### config.mk
export PLATFORM = ihp-sg13g2
export DESIGN_NAME = dl_pipe_adder
export DESIGN_NICKNAME = d
export VERILOG_FILES = /design/src/rtl/dl_pipe_adder_pkg.sv /design/src/rtl/dl_pipe_adder_stage.sv /design/src/rtl/dl_pipe_adder.sv
export VERILOG_INCLUDE_DIRS = /design/src /design/src/rtl
export SDC_FILE = /design/constraint.sdc
export NUM_CORES = 1
export LEC_CHECK = 0
export BUFFER_PORTS_ARGS = -buffer_cell sg13g2_buf_2
export CAP_MARGIN = 25
export CORE_MARGIN = 17
export CORE_UTILIZATION = 53
export CTS_CLUSTER_DIAMETER = 100
export CTS_CLUSTER_SIZE = 7
export DETAILED_ROUTE_END_ITERATION = 12
export PLACE_DENSITY_LB_ADDON = 0.2
export SLEW_MARGIN = 20
export SYNTH_ARGS = -nofsm -noshare
export SYNTH_HDL_FRONTEND = slang
export SYNTH_HIERARCHICAL = 1
export SYNTH_SLANG_ARGS = --single-unit
### constraint.sdc
create_clock -name clk -period 1.75 [get_ports clk]
set_input_delay 0.35 -clock clk [delete_from_list [all_inputs] [get_ports clk]]
set_output_delay 0.35 -clock clk [all_outputs]
set_load 0.01 [all_outputs]
### src/rtl/dl_adder_defs.vh
// Shared definitions for the design_lib adder family.
// Contains the chunk-width derivation, the parameter legality check and the
// saturation pattern helpers.
`ifndef DL_ADDER_DEFS_VH
`define DL_ADDER_DEFS_VH

// Width of one carry-chained chunk.
`define DL_CHUNK_BITS(NB, NS) ((NB) / (NS))

// Elaboration-time legality check; expands to a generate-if in module scope.
`define DL_ADDER_CHECK(NB, NS) \
   if (((NB) < 2) || ((NS) < 1) || ((NS) > (NB)) || (((NB) % (NS)) != 0)) begin : g_param_err \
      $error("dl_pipe_adder: NUM_BITS must be >= 2 and divisible by NUM_STAGES (1..NUM_BITS)"); \
   end

// Signed extremes of a W-bit two's-complement value.
`define DL_SAT_MAX(W) {1'b0, {((W) - 1){1'b1}}}
`define DL_SAT_MIN(W) {1'b1, {((W) - 1){1'b0}}}

`endif

### src/rtl/dl_pipe_adder_pkg.sv
// Common types and helpers for the pipelined adder/subtractor.
package dl_pipe_adder_pkg;

   typedef enum logic {
      DL_OP_ADD = 1'b0,
      DL_OP_SUB = 1'b1
   } dl_op_e;

   // Signed overflow from the sign bits of both addends and of the result.
   function automatic logic dl_ovf(input logic a_msb, input logic b_msb, input logic s_msb);
      return (a_msb == b_msb) && (s_msb != a_msb);
   endfunction

endpackage

### src/rtl/dl_pipe_adder_stage.sv
// One chunk of the pipelined adder: CHUNK_BITS adder with carry in/out plus
// its partial-sum, carry and valid registers. Everything holds when adv=0.
module dl_pipe_adder_stage
   import dl_pipe_adder_pkg::*;
#(
   parameter int CHUNK_BITS = 8
) (
   input  logic                  clk,
   input  logic                  rst_n,
   input  logic                  adv,
   input  logic                  valid_i,
   input  logic [CHUNK_BITS-1:0] a_i,
   input  logic [CHUNK_BITS-1:0] b_i,
   input  logic                  c_i,
   output logic                  valid_o,
   output logic [CHUNK_BITS-1:0] sum_o,
   output logic                  cout_o
);

   logic [CHUNK_BITS:0]   add_w;
   logic                  valid_q, valid_d;
   logic [CHUNK_BITS-1:0] sum_q, sum_d;
   logic                  cout_q, cout_d;

   assign add_w = {1'b0, a_i} + {1'b0, b_i} + (CHUNK_BITS + 1)'(c_i);

   // Load the new chunk result on advance, otherwise hold.
   always_comb begin
      valid_d = valid_q;
      sum_d   = sum_q;
      cout_d  = cout_q;
      if (adv) begin
         valid_d = valid_i;
         sum_d   = add_w[CHUNK_BITS-1:0];
         cout_d  = add_w[CHUNK_BITS];
      end
   end

   // Stage registers.
   always_ff @(posedge clk or negedge rst_n) begin
      if (!rst_n) begin
         valid_q <= 1'b0;
         sum_q   <= '0;
         cout_q  <= 1'b0;
      end else begin
         valid_q <= valid_d;
         sum_q   <= sum_d;
         cout_q  <= cout_d;
      end
   end

   assign valid_o = valid_q;
   assign sum_o   = sum_q;
   assign cout_o  = cout_q;

endmodule

### src/rtl/dl_pipe_adder.sv
// Pipelined two's-complement adder/subtractor, NUM_STAGES carry-chained chunks
// with valid/ready back-pressure. The pipeline is a rigid shift: every stage
// advances together when the output is free or being consumed.
// Optional macro DL_PIPE_ADDER_SAT_EN adds a 'sat' input that clamps the
// result to the signed extreme on overflow.
`include "dl_adder_defs.vh"

module dl_pipe_adder
   import dl_pipe_adder_pkg::*;
#(
   parameter int NUM_BITS   = 32,
   parameter int NUM_STAGES = 4
) (
   input  logic                clk,
   input  logic                rst_n,
   input  logic                in_valid,
   output logic                in_ready,
   input  logic [NUM_BITS-1:0] a,
   input  logic [NUM_BITS-1:0] b,
   input  logic                cin,
   input  logic                sub,
`ifdef DL_PIPE_ADDER_SAT_EN
   input  logic                sat,
`endif
   output logic                out_valid,
   input  logic                out_ready,
   output logic [NUM_BITS-1:0] sum,
   output logic                cout,
   output logic                ovf
);

   localparam int CHUNK_BITS = `DL_CHUNK_BITS(NUM_BITS, NUM_STAGES);

   `DL_ADDER_CHECK(NUM_BITS, NUM_STAGES)

   logic                adv;
   logic                c0;
   logic [NUM_BITS-1:0] b_eff;

   assign adv      = out_ready || !out_valid;
   assign in_ready = adv;
   assign b_eff    = (dl_op_e'(sub) == DL_OP_SUB) ? ~b : b;
   assign c0       = cin ^ sub;

   for (genvar gi = 0; gi < NUM_STAGES; gi++) begin : g_stg
      // Operand bits still to be summed, aligned with this stage's input.
      localparam int W = NUM_BITS - gi * CHUNK_BITS;
      logic [W-1:0]                  opa, opb;
      logic                          carry_in, valid_in;
      logic [CHUNK_BITS-1:0]         chunk_sum;
      logic                          chunk_cout, valid_out;
      // Result bits of chunks 0..gi, aligned with this stage's output.
      logic [(gi+1)*CHUNK_BITS-1:0]  res;

      if (gi == 0) begin : g_head
         assign opa      = a;
         assign opb      = b_eff;
         assign carry_in = c0;
         assign valid_in = in_valid && in_ready;
         assign res      = chunk_sum;
      end else begin : g_body
         logic [W-1:0]             opa_q, opa_d, opb_q, opb_d;
         logic [gi*CHUNK_BITS-1:0] lo_q, lo_d;

         // Stagger registers: upper operand chunks and finished lower result chunks.
         always_comb begin
            opa_d = opa_q;
            opb_d = opb_q;
            lo_d  = lo_q;
            if (adv) begin
               opa_d = g_stg[gi-1].opa[W+CHUNK_BITS-1:CHUNK_BITS];
               opb_d = g_stg[gi-1].opb[W+CHUNK_BITS-1:CHUNK_BITS];
               lo_d  = g_stg[gi-1].res;
            end
         end

         // Stagger register state.
         always_ff @(posedge clk or negedge rst_n) begin
            if (!rst_n) begin
               opa_q <= '0;
               opb_q <= '0;
               lo_q  <= '0;
            end else begin
               opa_q <= opa_d;
               opb_q <= opb_d;
               lo_q  <= lo_d;
            end
         end

         assign opa      = opa_q;
         assign opb      = opb_q;
         assign carry_in = g_stg[gi-1].chunk_cout;
         assign valid_in = g_stg[gi-1].valid_out;
         assign res      = {chunk_sum, lo_q};
      end

`ifdef DL_PIPE_ADDER_SAT_EN
      logic sat_in, sat_q, sat_d;
      if (gi == 0) begin : g_sat_head
         assign sat_in = sat;
      end else begin : g_sat_body
         assign sat_in = g_stg[gi-1].sat_q;
      end

      // Saturation request travels with its operands.
      always_comb begin
         sat_d = sat_q;
         if (adv) sat_d = sat_in;
      end

      // Saturation flag register.
      always_ff @(posedge clk or negedge rst_n) begin
         if (!rst_n) sat_q <= 1'b0;
         else        sat_q <= sat_d;
      end
`endif

      dl_pipe_adder_stage #(
         .CHUNK_BITS (CHUNK_BITS)
      ) u_stage (
         .clk     (clk),
         .rst_n   (rst_n),
         .adv     (adv),
         .valid_i (valid_in),
         .a_i     (opa[CHUNK_BITS-1:0]),
         .b_i     (opb[CHUNK_BITS-1:0]),
         .c_i     (carry_in),
         .valid_o (valid_out),
         .sum_o   (chunk_sum),
         .cout_o  (chunk_cout)
      );

      if (gi == NUM_STAGES - 1) begin : g_tail
         logic a_msb_q, a_msb_d, b_msb_q, b_msb_d;
         logic ovf_w;

         // Capture the operand sign bits alongside the top chunk for overflow.
         always_comb begin
            a_msb_d = a_msb_q;
            b_msb_d = b_msb_q;
            if (adv) begin
               a_msb_d = opa[W-1];
               b_msb_d = opb[W-1];
            end
         end

         // Sign bit registers.
         always_ff @(posedge clk or negedge rst_n) begin
            if (!rst_n) begin
               a_msb_q <= 1'b0;
               b_msb_q <= 1'b0;
            end else begin
               a_msb_q <= a_msb_d;
               b_msb_q <= b_msb_d;
            end
         end

         assign ovf_w     = dl_ovf(a_msb_q, b_msb_q, res[NUM_BITS-1]);
         assign out_valid = valid_out;
         assign cout      = chunk_cout;
         assign ovf       = ovf_w;
`ifdef DL_PIPE_ADDER_SAT_EN
         assign sum = (sat_q && ovf_w)
                    ? (a_msb_q ? `DL_SAT_MIN(NUM_BITS) : `DL_SAT_MAX(NUM_BITS))
                    : res;
`else
         assign sum = res;
`endif
      end
   end

endmodule

* After elaboration in Yosys (flattened, before gate mapping)
Cells that the tools add are included.
Storage, ports and cells: register bits after elaboration 186, bits of input ports 70, output and inout port bits 36, logic and storage cells 40
Operators by class: add/subtract/negate cells 8, eq/ne operators 2, muxes and demuxes 1, bitwise logic cells 2, reductions and logical operators 4
Operators by type and width (number):
- $add A8 B8 Y9 | 4
- $add A9 B1 Y9 | 4
- $mux W32 | 1
- $not A32 Y32 | 1
- $logic_and A1 B1 Y1 | 2
- $eq A1 B1 Y1 | 1
- $logic_not A1 Y1 | 1
- $logic_or A1 B1 Y1 | 1
- $ne A1 B1 Y1 | 1
- $xor A1 B1 Y1 | 1

* Depth between registers and ports, before layout
depth in word-level cells 4, mapped depth 9, mapped depth without buffers 7

* Modules after synthesis
Netlist, hierarchy kept.
By module, submodules not included:
- dl_pipe_adder | instances 1, cells an instance 351, area each 11037.0 um2, seq. area each 7152.4 um2
- dl_pipe_adder_stage | instances 4, cells an instance 95, area each 1407.9 um2, seq. area each 489.9 um2

* Worst setup path before layout
No wires, ideal clock.
path type in2reg, start point input sub, end point register g_stg[0].u_stage.cout_q, setup time 0.138 ns, arrival time 1.546 ns, data required time 1.612 ns, slack 0.066 ns, cell stages on the path 9, path buffers 2, path through buf_4 > buf_4 > xor2_1 > nor3_1 > a221oi_1 > a21oi_2 > nor2_2 > nand3_1 > a221oi_1
Between the ends: cells in the longest elaborated chain, start to end 3, elaborated cells between the ends (all ways) 4, those cells by class add/sub: 2; mux: 1; bitwise: 1
Ends and longest elaborated chain:
- from (decl) | line dl_pipe_adder.sv:21 | input logic sub,
- $mux W32 | line dl_pipe_adder.sv:42 | assign b_eff = (dl_op_e'(sub) == DL_OP_SUB) ? ~b : b;
- named net b_eff[4] | line dl_pipe_adder.sv:38 | logic [NUM_BITS-1:0] b_eff;
- $add A8 B8 Y9 | line dl_pipe_adder_stage.sv:25 | assign add_w = {1'b0, a_i} + {1'b0, b_i} + (CHUNK_BITS + 1)'(c_i);
- $add A9 B1 Y9 | line dl_pipe_adder_stage.sv:25
- to (signal assigned) | line dl_pipe_adder_stage.sv:48 | cout_q <= cout_d;
- to (decl) | line dl_pipe_adder_stage.sv:23 | logic cout_q, cout_d;
The timed path passes the listed nets, and every way through them passes these cells. A chain may end at the register's enable or synchronous reset.

* Worst setup path in the final report
start point register g_stg[3].u_stage.valid_q, end point output in_ready
Between the ends: cells in the longest elaborated chain, start to end 2
Ends and longest elaborated chain:
- from (decl) | line dl_pipe_adder_stage.sv:21 | logic valid_q, valid_d;
- from (signal assigned) | line dl_pipe_adder_stage.sv:46 | valid_q <= valid_d;
- $logic_not A1 Y1 | line dl_pipe_adder.sv:40 | assign adv = out_ready || !out_valid;
- $logic_or A1 B1 Y1 | line dl_pipe_adder.sv:40
- to (decl) | line dl_pipe_adder.sv:17 | output logic in_ready,
No other way between the ends.

==> results.py <==
metrics = {
    "status": {
        "status": "complete, but fails checks",
        "violations": "fanout limit",
    },
    "critical_path": {
        "rr_startpoint": "g_stg[1].g_body.opb_q[4]",
        "crit_path_max_fanout": 8,
        "path_class": "register to primary output",
        "startpoint": "g_stg[3].u_stage/valid_o",
        "cp.required_ns": 1.40,
        "critPathCaptureType": "primary output",
        "reg2reg_slack_ns": 0.42,
        "start_kind": "register",
        "arrival_ns": 1.11,
        "r2r_end": "g_stg[1].u_stage/cout_o",
        "reg2regPathDepth": 6,
    },
    "sta": {
        "drv_fanout": 1,
        "clock_skew_ns": 0.00571,
        "slew-limit-headroom_pct": 86.7,
        "holdWs_ns": 0.170,
        "tightest_slew_ns": 0.334,
        "period_share_pct": 83.7,
        "hold_viol_final": 0,
        "rsz0062_at_grt": "no",
        "setup_viol": 0,
        "fmax_ghz": 0.683,
        "period_needed_ns": 1.46,
        "fin_tns_setup_ns": 0,
        "finalMaxSlewViolations": 0,
    },
    "clock_tree": {
        "ctsRootBufferMaster": "buf_8",
        "cts_resized": 0,
        "cts_tree": "built",
        "cts.htree.levels": 5,
        "clkSinkCount": 186,
        "clock_latency_ns": 0.37,
        "hold_buffers": 0,
        "cts_setup_buffers": 0,
        "path_clk_slew_ns": 0.03,
        "cts_buffers": 49,
        "clk_path_buf_depth": 3,
    },
    "route": {
        "routed_wl_mm": 26.3,
        "drcViolationCount": 0,
        "wl_per_cell_um": 27.6,
        "drtAntennaViolNets": 0,
        "vias": 6044,
        "avgViaCountPerCell": 6.34,
        "dr.pass1.iters": 4,
        "first_iter_violations": 318,
    },
    "layout": {
        "final_cell_mix": "dfrbpq_1, mux2_1, buf_2",
        "drive_above_1_share_pct": 19.7,
        "multiInputGateArea_um2": 6780,
        "ff_latch_area_um2": 9110,
        "nets": 1019,
        "final_common_cell": "dfrbpq_1",
        "antennaDiodeCount": 0,
        "fin_area_um2": 19200,
        "num-fill-cells": 1476,
        "area.growth.synth_to_final_pct": 15.0,
        "final_core_util_pct": 62.4,
    },
    "min_path": {
        "min_to": "g_stg[1].g_body.opa_q[6]",
        "hp-class": "primary input to register",
        "holdPathStages": 2,
        "min_from": "a[14]",
    },
    "place": {
        "routabilityCongestion": 0.531,
        "dpl_cell_area_um2": 17600,
        "hpwl_mm": 20.3,
        "io_buffers": 105,
    },
    "synth": {
        "yosysWarnings": 7,
        "avgSynthCellArea_um2": 22.8,
        "netlist_area_um2": 16700,
        "syn-num-nets": 801,
        "synth_cell_types": 29,
        "synth_top_flop_cell": "dfrbpq_1",
        "yosysSeqAreaShare_pct": 54.7,
        "syn_inst": 731,
        "ys_ff_latch": 186,
    },
    "die": {
        "die_area_um2": 44700,
        "initial_core_util_pct": 54.3,
        "core_um2": 30700,
        "nWellTaps": 0,
        "std_cell_rows": 46,
        "chipHeight_um": 211,
        "ios": 106,
        "die_w_um": 211,
    },
    "run": {
        "maxCapViolCount": 0,
    },
    "power": {
        "irDropWorstVdd_v": 0.0125,
        "power_density_nw_per_um2": 905,
        "p_leak_nw": 870,
    },
    "global_route": {
        "grt_pass1_wl_mm": 42.5,
        "grt_max_degree": 17,
        "grt_pass1_vias": 6447,
        "antenna_found_initial": 0,
        "overflow": 0,
        "track_usage_pct": 7.99,
    },
}
==> power breakdown <==
part | total [mW] | switching [mW] | internal, mW
Sequential | 9.07 | 0.877 | 8.19
Combinational | 4.26 | 1.84 | 2.42
Clock | 4.02 | 1.29 | 2.72
==> logic make-up after synthesis <==
kind of cell,after synthesis,synth area share (%)
xor+xnor,85,7.40
simple gates,168,9.50
flops,186,54.7
mux,166,18.1
buf+inv,33,4.65
compound gates,93,5.71
==> state kept, by name, summed over array words and instances (netlist names) <==
signal	count
g_stg.g_tail.a_msb_q	1
g_stg.g_tail.b_msb_q	1
g_stg.g_body.lo_q	48
g_stg.u_stage/valid_o	4
g_stg.u_stage/sum_o	32
g_stg.g_body.opb_q	48
g_stg.u_stage/cout_o	4
g_stg.g_body.opa_q	48
==> cell type report <==
class	count	share of cell area, %
clock buffer	49	7.85
clock inverter	6	0.170
inverter	8	0.227
multi-input combinational	512	35.4
sequential	186	47.5
timing repair buffer	192	8.83
==> routing by layer <==
layer	up-vias	wire length (µm)	global-route usage, %
Metal1	3203	-	-
Metal2	2746	14900	21.2
Metal3	95	11000	11.7
Metal4	0	436	0.0494
Metal5	-	0	0
==> Yosys cell counts (4+ instances only) <==
cell,instances,area [µm²]
a21oi_2,4,58.1
nor2_2,4,43.5
nor2_1,44,319
nand2_1,28,203
nand4_1,8,87.1
xnor2_1,32,464
nand2b_1,5,45.4
xor2_1,53,769
o21ai_1,41,372
nand3_1,24,218
inv_1,8,43.5
and2_1,9,81.6
a22oi_1,4,43.4
a221oi_1,12,174
a21oi_1,28,254
buf_16,12,544
or2_1,8,72.6
nor4_2,4,87.1
a21o_1,4,50.8
mux2_1,166,3010
dfrbpq_1,186,9110
buf_4,6,87.1
buf_1,4,29.0
and3_1,12,152
nor3_1,8,72.6
or4_1,12,174
==> how the worst max path moves through the flow <==
stage / cells after the start / to / slack [ns]
global route: 4 / in_ready / 0.18
global placement: 8 / g_stg[0].u_stage/sum_o[5] / 0.10
detailed placement: 8 / g_stg[0].u_stage/sum_o[5] / 0.03
floorplan: 9 / g_stg[0].u_stage/cout_o / 0.07
finish: 4 / in_ready / 0.29
CTS: 4 / in_ready / 0.24
==> critical path, cell delays in order, from the launching register on <==
cell,delay [ns]
dfrbpq_1,0.22
nand2b_2,0.20
buf_8,0.15
buf_4,0.09
buf_2,0.09
==> through the flow <==
stage | instances | power, mW | worst slack (ns)
global route | 953 | 18.2 | 0.179
finish | 953 | 17.3 | 0.286
detailed placement | 898 | 13.4 | 0.0266
global placement | 898 | 13.2 | 0.102
floorplan | 731 | 12.4 | 0.0664
CTS | 953 | 17.5 | 0.235
Power figures use the tool's default switching activity.
